$ cat config.mk
export PLATFORM = ihp-sg13g2
export DESIGN_NAME = fwd_hazard_ctrl
export DESIGN_NICKNAME = d
export VERILOG_FILES = /design/src/rtl/pipe_ctrl_pkg.sv /design/src/rtl/fwd_sel_unit.sv /design/src/rtl/fwd_hazard_ctrl.sv
export SDC_FILE = /design/constraint.sdc
export NUM_CORES = 1
export LEC_CHECK = 0
export ABC_AREA = 0
export BUFFER_PORTS_ARGS = -buffer_cell sg13g2_buf_2
export CAP_MARGIN = 40
export CORE_MARGIN = 35
export CORE_UTILIZATION = 45
export DETAILED_ROUTE_END_ITERATION = 7
export MAX_ROUTING_LAYER = Metal4
export PLACE_DENSITY = 0.8
export SLEW_MARGIN = 20
export SYNTH_ARGS = -nofsm -noshare
export SYNTH_HDL_FRONTEND = slang
export SYNTH_SLANG_ARGS = --single-unit
$ cat constraint.sdc
create_clock -name clk_i -period 1.4 [get_ports clk_i]
set_clock_uncertainty 0.1 [all_clocks]
set_input_delay 0.28 -clock clk_i [delete_from_list [all_inputs] [get_ports clk_i]]
set_output_delay 0.28 -clock clk_i [all_outputs]
set_load 0.02 [all_outputs]
$ cat src/rtl/pipe_ctrl_pkg.sv
// Shared types for the EX-stage forwarding / hazard controller: select codes,
// FSM states and the shadow scoreboard entry.
package pipe_ctrl_pkg;

  localparam int SB_RAW = 5;

  localparam logic [1:0] FWD_REG = 2'b00;
  localparam logic [1:0] FWD_WB  = 2'b01;
  localparam logic [1:0] FWD_MEM = 2'b10;

  typedef enum logic [1:0] {RUN, LU, MC} state_e;

  typedef struct packed {
    logic              valid;
    logic [SB_RAW-1:0] rd;
    logic              regwrite;
    logic              memread;
  } sb_entry_t;

  function automatic logic fwd_src(input sb_entry_t e);
    return e.valid & e.regwrite & (e.rd != '0);
  endfunction

endpackage

$ cat src/rtl/fwd_sel_unit.sv
// Operand forward-select comparator: picks the youngest in-flight producer of
// src_i, MEM result (current EX entry) ahead of WB result (current MEM entry).
module fwd_sel_unit
  import pipe_ctrl_pkg::*;
(
  input  logic [SB_RAW-1:0] src_i,
  input  logic              use_i,
  input  sb_entry_t         ex_i,
  input  sb_entry_t         mem_i,
  output logic [1:0]        sel_o
);

  logic unused_memread;
  assign unused_memread = ex_i.memread ^ mem_i.memread;

  always_comb begin
    sel_o = FWD_REG;
    if (use_i) begin
      if (fwd_src(ex_i) && (ex_i.rd == src_i)) begin
        sel_o = FWD_MEM;
      end else if (fwd_src(mem_i) && (mem_i.rd == src_i)) begin
        sel_o = FWD_WB;
      end
    end
  end

endmodule

$ cat src/rtl/fwd_hazard_ctrl.sv
// EX-stage forwarding and hazard controller: shadow scoreboard of EX/MEM/WB,
// registered ALU operand selects, load-use bubble and multi-cycle MUL hold.
module fwd_hazard_ctrl
  import pipe_ctrl_pkg::*;
#(
  parameter int MUL_LAT = 4,
  parameter int RAW     = SB_RAW
) (
  input  logic           clk_i,
  input  logic           rst_n_i,
  input  logic           id_valid_i,
  input  logic [RAW-1:0] id_rs_i,
  input  logic [RAW-1:0] id_rt_i,
  input  logic           id_use_rs_i,
  input  logic           id_use_rt_i,
  input  logic [RAW-1:0] id_rd_i,
  input  logic           id_regwrite_i,
  input  logic           id_memread_i,
  input  logic           id_multi_i,
  input  logic           flush_i,
  output logic [1:0]     fwd_a_sel_o,
  output logic [1:0]     fwd_b_sel_o,
  output logic           stall_o,
  output logic           bubble_o,
  output logic           ex_hold_o
);

  localparam logic [3:0] CNT_LOAD = 4'(MUL_LAT - 1);

  state_e     state_q, state_d;
  sb_entry_t  ex_q, ex_d, mem_q, mem_d, wb_q, wb_d, id_ent;
  logic [3:0] cnt_q, cnt_d;
  logic [1:0] fwd_a_q, fwd_a_d, fwd_b_q, fwd_b_d, sel_a, sel_b;
  logic       ex_hold_q, ex_hold_d;
  logic       id_live, lu_hazard, adv;

  // WB is tracked for completeness only; distance-3 hazards go through the regfile.
  logic unused_wb;
  assign unused_wb = ^wb_q;

  assign id_live = id_valid_i & ~flush_i;

  always_comb begin
    id_ent          = '0;
    id_ent.valid    = id_live;
    id_ent.rd       = id_live ? id_rd_i : '0;
    id_ent.regwrite = id_live & id_regwrite_i;
    id_ent.memread  = id_live & id_memread_i;
  end

  assign lu_hazard = (state_q == RUN) & id_live & ex_q.valid & ex_q.memread &
                     ((id_use_rs_i & (id_rs_i == ex_q.rd)) |
                      (id_use_rt_i & (id_rt_i == ex_q.rd)));

  fwd_sel_unit u_sel_a (
    .src_i (id_rs_i),
    .use_i (id_use_rs_i & id_live),
    .ex_i  (ex_q),
    .mem_i (mem_q),
    .sel_o (sel_a)
  );

  fwd_sel_unit u_sel_b (
    .src_i (id_rt_i),
    .use_i (id_use_rt_i & id_live),
    .ex_i  (ex_q),
    .mem_i (mem_q),
    .sel_o (sel_b)
  );

  always_comb begin
    state_d   = state_q;
    cnt_d     = cnt_q;
    ex_d      = ex_q;
    mem_d     = mem_q;
    wb_d      = wb_q;
    fwd_a_d   = fwd_a_q;
    fwd_b_d   = fwd_b_q;
    ex_hold_d = 1'b0;
    stall_o   = 1'b0;
    bubble_o  = 1'b0;
    adv       = 1'b0;

    case (state_q)
      RUN: begin
        if (lu_hazard) begin
          stall_o  = 1'b1;
          bubble_o = 1'b1;
          wb_d     = mem_q;
          mem_d    = ex_q;
          ex_d     = '0;
          fwd_a_d  = FWD_REG;
          fwd_b_d  = FWD_REG;
          state_d  = LU;
        end else begin
          adv = 1'b1;
        end
      end
      LU: adv = 1'b1;
      MC: begin
        // MUL stays in EX while MEM drains with invalid slots.
        stall_o = 1'b1;
        wb_d    = mem_q;
        mem_d   = '0;
        cnt_d   = cnt_q - 4'd1;
        if (cnt_q == 4'd1) begin
          state_d = RUN;
        end else begin
          ex_hold_d = 1'b1;
        end
      end
      default: state_d = RUN;
    endcase

    if (adv) begin
      wb_d    = mem_q;
      mem_d   = ex_q;
      ex_d    = id_ent;
      fwd_a_d = sel_a;
      fwd_b_d = sel_b;
      state_d = RUN;
      if (id_live && id_multi_i) begin
        cnt_d     = CNT_LOAD;
        state_d   = MC;
        ex_hold_d = 1'b1;
      end
    end
  end

  always_ff @(posedge clk_i or negedge rst_n_i) begin
    if (!rst_n_i) begin
      state_q   <= RUN;
      cnt_q     <= '0;
      ex_q      <= '0;
      mem_q     <= '0;
      wb_q      <= '0;
      fwd_a_q   <= FWD_REG;
      fwd_b_q   <= FWD_REG;
      ex_hold_q <= 1'b0;
    end else begin
      state_q   <= state_d;
      cnt_q     <= cnt_d;
      ex_q      <= ex_d;
      mem_q     <= mem_d;
      wb_q      <= wb_d;
      fwd_a_q   <= fwd_a_d;
      fwd_b_q   <= fwd_b_d;
      ex_hold_q <= ex_hold_d;
    end
  end

  assign fwd_a_sel_o = fwd_a_q;
  assign fwd_b_sel_o = fwd_b_q;
  assign ex_hold_o   = ex_hold_q;

endmodule

Yosys cells after proc, flatten, opt, wreduce, memory -nomap -nowiden:

Index checks and enable logic that the tools add are counted.

* add/sub/neg operators: 1
* equal/unequal tests: 12
* mux-type cells: 34
* bitwise operators: 17
* reductions and logical operators: 14

Operator list (count)
* $mux 8: 5
* $eq 5x5->1: 6
* $mux 2: 12
* $pmux 8 s2: 1
* $and 1x1->1: 15
* $mux 4: 3
* $reduce_bool 5->1: 2
* $mux 1: 9
* $ne 3x3->1 const B: 2
* $pmux 2 s3: 1
* $logic_and 1x1->1: 5
* $mux 5: 1
* $eq 4x1->1 const B: 1
* $pmux 1 s2: 2
* $reduce_and 2->1: 2
* $reduce_bool 2->1: 2
* $sub 4x1->4 const B: 1
* $reduce_and 3->1: 1
* $reduce_bool 3->1: 1
* $eq 2x1->1 const B: 1
* $eq 2x2->1 const B: 1
* $logic_not 2->1: 1
* $ne 2x2->1 const B: 1
* $not 1->1: 1
* $or 1x1->1: 1

* flip-flop bits (word level): 26
* input bits: 24
* output and inout port bits: 7
* word-level logic and storage cells: 90

Depth between registers and ports, before layout:

Gate-level depths: netlist of run 1.

* word-level depth: 10
* gate-level depth with buffers: 7
* gate-level depth less buffers: 5

Hierarchy:

Synthesis of run 1 repeated with hierarchy kept, for this count alone.

* cells, all modules: 172
* area, all modules: 2853.7 um2

Modules (own cells, without submodules)
* fwd_hazard_ctrl: times used 1, cells an instance 128, area each 2298.5 um2, seq. area each 1322.7 um2
* fwd_sel_unit: times used 2, cells an instance 22, area each 277.6 um2, seq. area each 0.0 um2

Least setup slack after synthesis of run 1:

OpenSTA, ideal clock, no wires.

* kind: input to output
* from: in id_valid_i
* to: out stall_o
* arrival time: 969 ps
* data required time: 1020 ps
* path slack: 51 ps
* stages on the path: 5
* buffers on the path: 1
* path through: inv_1 nor3_1 nand4_1 buf_4 o21ai_1

* longest elaborated chain between the ends: 7

RTL lines
* start: declaration: RTL line fwd_hazard_ctrl.sv:11 `input logic id_valid_i,`
* $and 1x1->1: RTL line fwd_hazard_ctrl.sv:41 `assign id_live = id_valid_i & ~flush_i;`
* $and 1x1->1 (4 in series): RTL line fwd_hazard_ctrl.sv:51 `assign lu_hazard = (state_q == RUN) & id_live & ex_q.valid & ex_q.memread &`
* $mux 1: RTL line fwd_hazard_ctrl.sv:86 `if (lu_hazard) begin`
* $pmux 1 s2: RTL line fwd_hazard_ctrl.sv:84 `case (state_q)`
* end: declaration: RTL line fwd_hazard_ctrl.sv:23 `output logic stall_o,`

Every way passes these cells.

Worst setup path after layout of run 1:

* from: reg ex_q[5] (netlist name)
* to: out stall_o

* longest elaborated chain between the ends: 6
* elaborated cells between the ends (all ways): 8
* those cells by class: eq/ne (2); mux (2); bitwise (4)

RTL lines
* start: declaration: RTL line fwd_hazard_ctrl.sv:31 `sb_entry_t ex_q, ex_d, mem_q, mem_d, wb_q, wb_d, id_ent;`
* start signal: assignment: RTL line fwd_hazard_ctrl.sv:134 `ex_q <= '0;`
* start signal: assignment: RTL line fwd_hazard_ctrl.sv:143 `ex_q <= ex_d;`
* $eq 5x5->1, on equally long branches: RTL line fwd_hazard_ctrl.sv:52, fwd_hazard_ctrl.sv:53
* $and 1x1->1, on equally long branches: RTL line fwd_hazard_ctrl.sv:52, fwd_hazard_ctrl.sv:53
* $or 1x1->1 (*): RTL line fwd_hazard_ctrl.sv:52 `((id_use_rs_i & (id_rs_i == ex_q.rd)) |`
* $and 1x1->1 (*): RTL line fwd_hazard_ctrl.sv:51
* $mux 1 (*): RTL line fwd_hazard_ctrl.sv:86
* $pmux 1 s2 (*): RTL line fwd_hazard_ctrl.sv:84

Mark *: on every way between the ends. The rest lies on a longest branch, timed or not.

==> impl_metrics.env, run 1 <==
export IMPL_status="finished with violations"
export IMPL_violations="setup timing"
export IMPL_p_int_mw=1.656
export IMPL_layout_nets=237
export IMPL_vias=1242
export IMPL_areaGrowthSynthToFinish_pct=25.36
export IMPL_max_stage_delay_ns=0.22
export IMPL_placed_area_um2=2861
export IMPL_timing_rr_end="ex_q[3]$_DFFE_PN0P_"
export IMPL_dp_slack_ns=-0.09235
export IMPL_metal4_length_um=294
export IMPL_top_level_ports=31
export IMPL_synthesis_area_um2=2426
export IMPL_layout_setup_ws_ns=-0.1273
export IMPL_yosys_warnings=1
export IMPL_ant_nets=0
export IMPL_ff2ff_path_depth=7
export IMPL_gp_congestion=0.6056
export IMPL_switching_share_pct=25.48
export IMPL_yosysUniqueCellTypes=20
export IMPL_grt_first_pass_wirelength_um=8553
export IMPL_maxSlewViolCount=0
export IMPL_p_leak_nw=134.6
export IMPL_layout_commonest_cell="buf_2"
export IMPL_setup_violations=2
export IMPL_grt_use_metal4_pct=0
export IMPL_dieArea_um2=20570
export IMPL_p_seq_share_pct=61.8
export IMPL_r2r_start="ex_q[5]$_DFFE_PN0P_"
export IMPL_antenna_cells=0
export IMPL_hold_violations=0
export IMPL_die_w_um=143.4
export IMPL_drt_iter0_markers=64
export IMPL_drt_wirelength_per_cell_um=26.54
export IMPL_finalCritPeriodShare_pct=109.1
export IMPL_grt_pass1_vias=1271
export IMPL_cap_violations=0
export IMPL_rsz0062_at_grt="true"
export IMPL_core_area_um2=4964
export IMPL_numCtsBuffers=5
export IMPL_dpl_cell_count=197
export IMPL_ff2ff_setup_slack_ns=0.03
export IMPL_layout_drive_gt1_share_pct=22.07
export IMPL_die_h_um=143.4
export IMPL_std_cell_rows=18
export IMPL_min_from="id_rd_i[3]"
export IMPL_irDropWorstVdd_mv=6.578
export IMPL_grt_max_degree=9
export IMPL_htree_levels=2
export IMPL_routed_wl_um=5652
export IMPL_track_usage_pct=5.271
export IMPL_yosysSeqAreaShare_pct=52.51
export IMPL_taps=0
export IMPL_synth_cells=145
export IMPL_final_cells=213
export IMPL_clock_sinks=26
export IMPL_cts_root_buffer="buf_4"
export IMPL_cpMaxStageDelayCell="dfrbpq_2"
export IMPL_grt_util_metal2_pct=10.58
export IMPL_p_switching_mw=0.5662
export IMPL_combPwrFrac_pct=25.2
export IMPL_start_util_pct=48.87
export IMPL_clkTransAtPathRegs_ns=0.05
export IMPL_grt_overflow_total=0
export IMPL_dr_wl_metal3_um=2136
export IMPL_tritoncts="done"
export IMPL_clk_latency_ns=0.19
export IMPL_drv_fanout=0
export IMPL_cp_arrival_ns=1.15
export IMPL_worst_setup_path_start_kind="flop"
export IMPL_setup_tns_final_ns=-0.1925
export IMPL_critPathMaxFanout=5
export IMPL_path_cells="xor2_1 > nor4_2 > a22oi_1 > o21ai_1 > buf_2"
export IMPL_p_per_area_nw_per_um2=730.8
export IMPL_fmax_mhz=654.7
export IMPL_hold_depth=3
export IMPL_maxSlewHeadroom_pct=87.74
export IMPL_ys_ff_latch=26
export IMPL_power_mw=2.222
export IMPL_drt_pass1_iterations=4
export IMPL_layout_min_cycle_time_ns=1.527
export IMPL_crit_required_ns=1.02
export IMPL_cp_end_kind="primary output"
export IMPL_critical_path_class="flop to primary output"
export IMPL_dpl_hpwl_um=4518
export IMPL_place_port_buffers=30
export IMPL_antenna_found_initial=0
export IMPL_busiest_layer="Metal2"
export IMPL_syn_nets=169
export IMPL_wl_metal2_um=3220
export IMPL_fin_area_um2=3041
export IMPL_p_clk_share_pct=13.1
export IMPL_tightestPinTransition_ns=0.3075
export IMPL_hold_path_end="ex_q[5]$_DFFE_PN0P_"
export IMPL_drc=0
export IMPL_hold_path_class="input port to flop"
export IMPL_viasPerCell=5.831
export IMPL_metal3_usage_pct=5.244
export IMPL_mostFrequentLayoutCells="buf_2 (32), buf_1 (30), inv_1 (22), dfrbpq_1 (21), xor2_1 (19)"
export IMPL_synthesis_area_per_instance_um2=16.73
export IMPL_cts_max_path_buffers=2
[logic make-up after synthesis]
| family | share of synthesized area [%] |
|---|---|
| AND/OR/NAND/NOR | 17.28 |
| AO/OA/AOI/OAI | 10.68 |
| flip-flops | 52.51 |
| XOR/XNOR | 13.76 |
| buffers and inverters | 5.760 |
[timing repair]
item / CTS / global route
setup buffers: 7 / 2
hold buffers: 0 / 0
endpoints found under the setup margin: 2 / 9
gates resized for setup: 6 / 2
pin swaps: 7 / 5
cloned: 0 / 0
[area by class of cell]
type	instances	area, µm²
Sequential cell	26	1283
Clock buffer	5	72.58
Fill cell	273	1923
Multi-Input combinational cell	96	1029
Timing Repair Buffer	64	537.1
Clock inverter	2	10.89
Inverter	20	108.9
[worst max-delay path: cells and delay by family (launching register included)]
kind                   cells  cell delay (ns)
buffers and inverters      1             0.13
AO/OA/AOI/OAI              2             0.31
flip-flops                 1             0.22
AND/OR/NAND/NOR            1             0.17
XOR/XNOR                   1             0.13
[cell usage after synthesis]
cell type / n / area [µm²]
a21oi_1: 1 / 9.072
a22oi_1: 8 / 86.79
and2_1: 5 / 45.36
and4_1: 1 / 14.52
buf_1: 1 / 7.258
buf_2: 1 / 9.072
buf_4: 1 / 14.52
dfrbpq_1: 26 / 1274
inv_1: 20 / 108.9
nand2_1: 14 / 101.6
nand2b_1: 3 / 27.22
nand3_1: 3 / 27.22
nand4_1: 5 / 54.43
nor2_1: 6 / 43.55
nor3_1: 2 / 18.14
nor4_1: 6 / 65.32
nor4_2: 1 / 21.77
o21ai_1: 18 / 163.3
xnor2_1: 4 / 58.06
xor2_1: 19 / 275.8
[sequential cells by signal (all words and copies together) (netlist names)]
register,count
ex_q,8
mem_q,7
cnt_q,4
fwd_a_sel_o,2
fwd_b_sel_o,2
state_q,2
ex_hold_o,1
[power groups by stage]
stage / clock, mW / combinational (mW) / sequential (mW)
after global routing: 0.318 / 0.613 / 1.38
after detailed placement: 0 / 0.505 / 1.38
after floorplan: 0 / 0.319 / 1.36
after global placement: 0 / 0.480 / 1.37
final: 0.291 / 0.559 / 1.37
after CTS: 0.296 / 0.540 / 1.37
[per-stage QoR]
step	utilization, %	hold slack, ns
5_1_grt	61.26	0.1467
3_5_place_dp	57.64	0.1808
2_1_floorplan	-	0.1682
4_1_cts	60.75	0.1487
3_3_place_gp	57.49	0.1807
6_report	61.26	0.1551
[worst max path at each step]
stage | slack, ns | endpoint | start
finish | -0.13 | stall_o | ex_q[5]$_DFFE_PN0P_
global route | -0.20 | stall_o | ex_q[5]$_DFFE_PN0P_
CTS | -0.11 | stall_o | ex_q[2]$_DFFE_PN0P_
detailed placement | -0.09 | stall_o | id_rs_i[3]
global placement | -0.05 | stall_o | id_rs_i[3]
floorplan | 0.05 | stall_o | id_valid_i
[layer usage]
layer,vias to the layer above,share of wire [%]
Metal3,50,38
Metal2,549,57
Metal1,643,-
Metal5,-,0
Metal4,0,5.2
Note: power is estimated with default switching activity, not from simulation.
==> inputs of run 2 (changes only) <==
SETUP_SLACK_MARGIN = 0.15   (was not set)
==> run 2 against run 1 <==
Effect of this change: the run still ends with setup timing unresolved; critical path depth rose by 1; sequential cell count is the same; design area rose by 2.3%; critical endpoint is now bubble_o; highest routed layer unchanged; register-to-register slack got worse by 0.14 ns.
==> impl_metrics.env, run 2 (synthesis results as in run 1) <==
export IMPL_maxSlewHeadroom_pct=88.13
export IMPL_track_usage_pct=5.400
export IMPL_worst_setup_path_start_kind="flop"
export IMPL_start_util_pct=48.87
export IMPL_clk_latency_ns=0.20
export IMPL_cpMaxStageDelayCell="dfrbpq_2"
export IMPL_drt_iter0_markers=63
export IMPL_tightestPinTransition_ns=0.2976
export IMPL_layout_commonest_cell="buf_2"
export IMPL_cts_hold_buf=0
export IMPL_setup_violations=18
export IMPL_numCtsBuffers=5
export IMPL_layout_min_cycle_time_ns=1.520
export IMPL_p_switching_mw=0.5661
export IMPL_drv_fanout=0
export IMPL_clkTransAtPathRegs_ns=0.05
export IMPL_cts_max_path_buffers=2
export IMPL_largest_reg_flops=8
export IMPL_largest_register="ex_q"
export IMPL_die_w_um=143.4
export IMPL_r2r_start="ex_q[6]$_DFFE_PN0P_"
export IMPL_dpl_hpwl_um=4630
export IMPL_busiest_layer="Metal2"
export IMPL_critPathLaunch="ex_q[6]$_DFFE_PN0P_"
export IMPL_max_stage_delay_ns=0.21
export IMPL_drc=0
export IMPL_grt_use_metal4_pct=0.06652
export IMPL_tritoncts="done"
export IMPL_violations="setup timing"
export IMPL_grt_max_degree=9
export IMPL_drt_wirelength_per_cell_um=26.47
export IMPL_areaGrowthSynthToFinish_pct=28.20
export IMPL_critPathMaxFanout=3
export IMPL_mostFrequentLayoutCells="buf_2 (36), buf_1 (29), inv_1 (22), dfrbpq_1 (22), xor2_1 (19)"
export IMPL_cap_violations=0
export IMPL_rsz0062_at_grt="true"
export IMPL_fmax_mhz=657.8
export IMPL_irDropWorstVdd_mv=7.077
export IMPL_crit_family="simple AND/OR/NAND/NOR gates"
export IMPL_p_seq_share_pct=61.2
export IMPL_clock_sinks=26
export IMPL_antenna_cells=0
export IMPL_status="finished with violations"
export IMPL_vias=1267
export IMPL_dp_slack_ns=-0.1122
export IMPL_drt_pass1_iterations=4
export IMPL_p_leak_nw=130.8
export IMPL_hold_violations=0
export IMPL_min_from="id_rd_i[3]"
export IMPL_layout_drive_gt1_share_pct=24.42
export IMPL_maxSlewViolCount=0
export IMPL_htree_levels=2
export IMPL_critical_path_class="flop to primary output"
export IMPL_core_area_um2=4964
export IMPL_p_int_mw=1.671
export IMPL_finalCritPeriodShare_pct=108.6
export IMPL_power_mw=2.237
export IMPL_p_clk_share_pct=13.2
export IMPL_antenna_found_initial=0
export IMPL_grt_first_pass_wirelength_um=8553
export IMPL_layout_setup_ws_ns=-0.1202
export IMPL_grt_util_metal2_pct=10.47
export IMPL_grt_overflow_total=0
export IMPL_switching_share_pct=25.30
export IMPL_die_h_um=143.4
export IMPL_setup_tns_final_ns=-1.160
export IMPL_grt_pass1_vias=1280
export IMPL_ant_nets=0
export IMPL_viasPerCell=5.839
export IMPL_metal3_usage_pct=5.611
export IMPL_routed_wl_um=5744
export IMPL_cp_end_kind="primary output"
export IMPL_hold_path_class="input port to flop"
export IMPL_p_per_area_nw_per_um2=719.5
export IMPL_crit_required_ns=1.02
export IMPL_gp_congestion=0.6022
export IMPL_taps=0
export IMPL_cts_root_buffer="buf_4"
export IMPL_path_buf_inv=2
export IMPL_std_cell_rows=18
export IMPL_top_level_ports=31
export IMPL_largestRegisters="ex_q x8, mem_q x7, cnt_q x4"
export IMPL_cp_arrival_ns=1.14
export IMPL_combPwrFrac_pct=25.7
export IMPL_path_cells="xor2_1 > nor4_2 > a22oi_1 > buf_1 > nor2_2 > buf_2"
export IMPL_layout_nets=241
export IMPL_dieArea_um2=20570
export IMPL_place_port_buffers=30
[run 2: path summary, 6_finish.rpt]
check                                        endpoint  slack, ns  cells past startpoint
max                                          bubble_o      -0.12                      6
min                               ex_q[5]$_DFFE_PN0P_       0.15                      3
max reg2reg                       ex_q[6]$_DFFE_PN0P_      -0.11                      9
min reg2reg                fwd_a_sel_o[1]$_DFFE_PN0P_       0.20                      2
max in group asynchronous         ex_q[7]$_DFFE_PN0P_       0.70                      3
min in group asynchronous         ex_q[1]$_DFFE_PN0P_       0.22                      1
[run 2: cell type report]
class                           count  area [µm²]
Fill cell                         270        1854
Sequential cell                    26        1281
Multi-Input combinational cell     96        1038
Timing Repair Buffer               68       598.8
Inverter                           20       108.9
Clock buffer                        5       72.58
Clock inverter                      2       10.89
[run 2: layer usage]
layer / part of all wire [%] / routed length, µm
Metal5: 0 / 0
Metal2: 57 / 3278
Metal4: 2.8 / 162
Metal3: 40 / 2303
[run 2: worst register-to-register path, stage by stage (launching register included)]
cell	delay [ns]
dfrbpq_2	0.21
xor2_1	0.11
nor4_2	0.20
a22oi_1	0.15
buf_1	0.11
buf_2	0.08
buf_2	0.08
o21ai_1	0.13
buf_4	0.15
o21ai_1	0.08
[run 2: per-stage QoR]
stage	cells	utilization, %	area, µm²	hold WS [ns]
finish	217	62.65	3110	0.1511
global route	217	62.65	3110	0.1348
CTS	215	61.99	3077	0.1455
detailed placement	202	58.70	2914	0.1904
global placement	202	58.70	2914	0.1797
floorplan	145	-	2433	0.1682
[run 2: power groups by stage]
stage | clock network (mW) | registers (mW) | logic (mW)
after global routing | 0.326 | 1.38 | 0.629
after CTS | 0.300 | 1.37 | 0.559
after floorplan | 0 | 1.36 | 0.320
after global placement | 0 | 1.37 | 0.493
final | 0.294 | 1.37 | 0.574
after detailed placement | 0 | 1.38 | 0.521
[run 2: repair_timing]
item                       4_1_cts  5_1_grt
setup buffers                    6        2
setup endpoints to repair       19       21
gates resized for setup          6        6
pin swaps                        7        5
==> inputs of run 3 (changes only) <==
clock period = 1.7 ns   (was 1.4 ns; I/O delays follow)
==> run 3 against run 2 <==
Effect of this change: the flow now finishes without violations; largest cell class unchanged; via count fell by 5.1%; register-to-register slack gained 0.34 ns; critical endpoint is now stall_o; routed wire length down 7.9%.
==> impl_metrics.env, run 3 (synthesis results as in run 1) <==
export IMPL_clk_latency_ns=0.20
export IMPL_cts_max_path_buffers=2
export IMPL_cts_root_buffer="buf_4"
export IMPL_metal4_length_um=215
export IMPL_p_switching_mw=0.4487
export IMPL_vias=1203
export IMPL_layout_min_cycle_time_ns=1.551
export IMPL_finalCritPeriodShare_pct=91.24
export IMPL_p_int_mw=1.342
export IMPL_mostFrequentLayoutCells="buf_2 (31), inv_1 (22), dfrbpq_1 (21), xor2_1 (19)"
export IMPL_p_leak_nw=139.6
export IMPL_start_util_pct=48.87
export IMPL_irDropWorstVdd_mv=4.084
export IMPL_topRoutingLayerUsed="Metal4"
export IMPL_grt_first_pass_wirelength_um=7948
export IMPL_antenna_cells=0
export IMPL_status="finished clean"
export IMPL_rsz0062_at_grt="true"
export IMPL_fin_area_um2=2918
export IMPL_taps=0
export IMPL_combPwrFrac_pct=22.7
export IMPL_viasPerCell=6.076
export IMPL_setup_tns_final_ns=0
export IMPL_crit_required_ns=1.26
export IMPL_tritoncts="done"
export IMPL_fmax_mhz=644.7
export IMPL_critical_path_class="flop to primary output"
export IMPL_cp_end_kind="primary output"
export IMPL_clkTransAtPathRegs_ns=0.05
export IMPL_ant_nets=0
export IMPL_tightestPinTransition_ns=0.2855
export IMPL_cts_hold_buf=0
export IMPL_core_area_um2=4964
export IMPL_drc=0
export IMPL_largestRegisters="ex_q x8, mem_q x7, cnt_q x4"
export IMPL_largest_reg_flops=8
export IMPL_clock_sinks=26
export IMPL_cap_violations=0
export IMPL_dr_wl_metal3_um=2073
export IMPL_final_core_utilization_pct=58.77
export IMPL_p_seq_share_pct=64.0
export IMPL_largest_register="ex_q"
export IMPL_htree_levels=2
export IMPL_routed_wl_um=5292
export IMPL_antenna_found_initial=0
export IMPL_p_clk_share_pct=13.4
export IMPL_layout_commonest_cell="buf_2"
export IMPL_gp_congestion=0.6010
export IMPL_track_usage_pct=4.945
export IMPL_areaGrowthSynthToFinish_pct=20.27
export IMPL_std_cell_rows=18
export IMPL_numCtsBuffers=5
export IMPL_drt_iter0_markers=77
export IMPL_dieArea_um2=20570
export IMPL_critPathMaxFanout=5
export IMPL_hold_ws_ns=0.1926
export IMPL_layout_nets=222
export IMPL_placed_area_um2=2740
export IMPL_maxSlewHeadroom_pct=88.61
export IMPL_setup_violations=0
export IMPL_grt_max_degree=9
export IMPL_maxSlewViolCount=0
export IMPL_die_w_um=143.4
export IMPL_drt_wirelength_per_cell_um=26.73
export IMPL_switching_share_pct=25.06
export IMPL_place_port_buffers=30
export IMPL_grt_pass1_vias=1206
export IMPL_hold_violations=0
export IMPL_die_h_um=143.4
export IMPL_cp_arrival_ns=1.11
export IMPL_wl_metal2_um=3004
export IMPL_drt_pass1_iterations=4
export IMPL_dpl_hpwl_um=4278
export IMPL_worst_setup_path_start_kind="flop"
export IMPL_grt_overflow_total=0
export IMPL_drv_fanout=0
export IMPL_hold_path_class="flop to flop"
export IMPL_top_level_ports=31
export IMPL_p_per_area_nw_per_um2=613.8
export IMPL_layout_drive_gt1_share_pct=22.22
[run 3: changes by cell type in the layout (fill, tap and decap cells not counted)]
cell	before	now
buf_1	29	18
buf_2	36	31
buf_4	6	5
buf_8	2	0
dfrbpq_1	22	21
dfrbpq_2	4	5
nand2_1	13	14
nand2_2	1	0
nor2_1	5	6
nor2_2	1	0
[run 3: area by class of cell]
type / instances / area (µm²)
Clock buffer: 5 / 72.58
Inverter: 20 / 108.9
Multi-Input combinational cell: 96 / 1031
Fill cell: 285 / 2047
Timing Repair Buffer: 49 / 411.9
Clock inverter: 2 / 10.89
Sequential cell: 26 / 1283
[run 3: routing by layer]
metal	vias up	global-route usage [%]
Metal2	549	9.645
Metal4	0	0.1330
Metal1	609	-
Metal5	-	-
Metal3	45	5.034
[run 3: worst paths after layout]
path                                             from                          to  slack (ns)  cells past startpoint
max in group asynchronous                     rst_n_i         ex_q[5]$_DFFE_PN0P_        0.93                      2
max                               ex_q[6]$_DFFE_PN0P_                     stall_o        0.15                      5
min in group asynchronous                     rst_n_i         ex_q[2]$_DFFE_PN0P_        0.29                      1
min reg2reg                fwd_a_sel_o[0]$_DFFE_PN0P_  fwd_a_sel_o[0]$_DFFE_PN0P_        0.19                      2
max reg2reg                       ex_q[6]$_DFFE_PN0P_          cnt_q[2]$_DFF_PN0_        0.23                      7
min                        fwd_a_sel_o[0]$_DFFE_PN0P_  fwd_a_sel_o[0]$_DFFE_PN0P_        0.19                      2
[run 3: power by group through the flow]
| stage | sequential, mW | clock [mW] | combinational, mW |
|---|---|---|---|
| after CTS | 1.14 | 0.245 | 0.388 |
| after global placement | 1.15 | 0 | 0.362 |
| after floorplan | 1.12 | 0 | 0.263 |
| after detailed placement | 1.15 | 0 | 0.377 |
| after global routing | 1.16 | 0.264 | 0.450 |
| final | 1.15 | 0.239 | 0.406 |
[run 3: worst max-delay path, cell delays in order, from the launching register on]
cell,delay [ns]
dfrbpq_2,0.21
xor2_1,0.11
nor4_2,0.19
a22oi_1,0.14
o21ai_1,0.13
buf_2,0.13
[run 3: repair_timing]
item	CTS	global route
setup buffers	3	6
setup endpoints to repair	2	2
pin swaps	6	5
resized for setup	6	1
[run 3: metrics by stage]
stage          setup slack [ns]  cells  power, mW
3_5_place_dp            0.09408    182      1.527
5_1_grt                 0.08245    198      1.871
4_1_cts                  0.1539    192      1.777
6_report                 0.1489    198      1.791
3_3_place_gp             0.1477    182      1.507
2_1_floorplan            0.2314    145      1.386
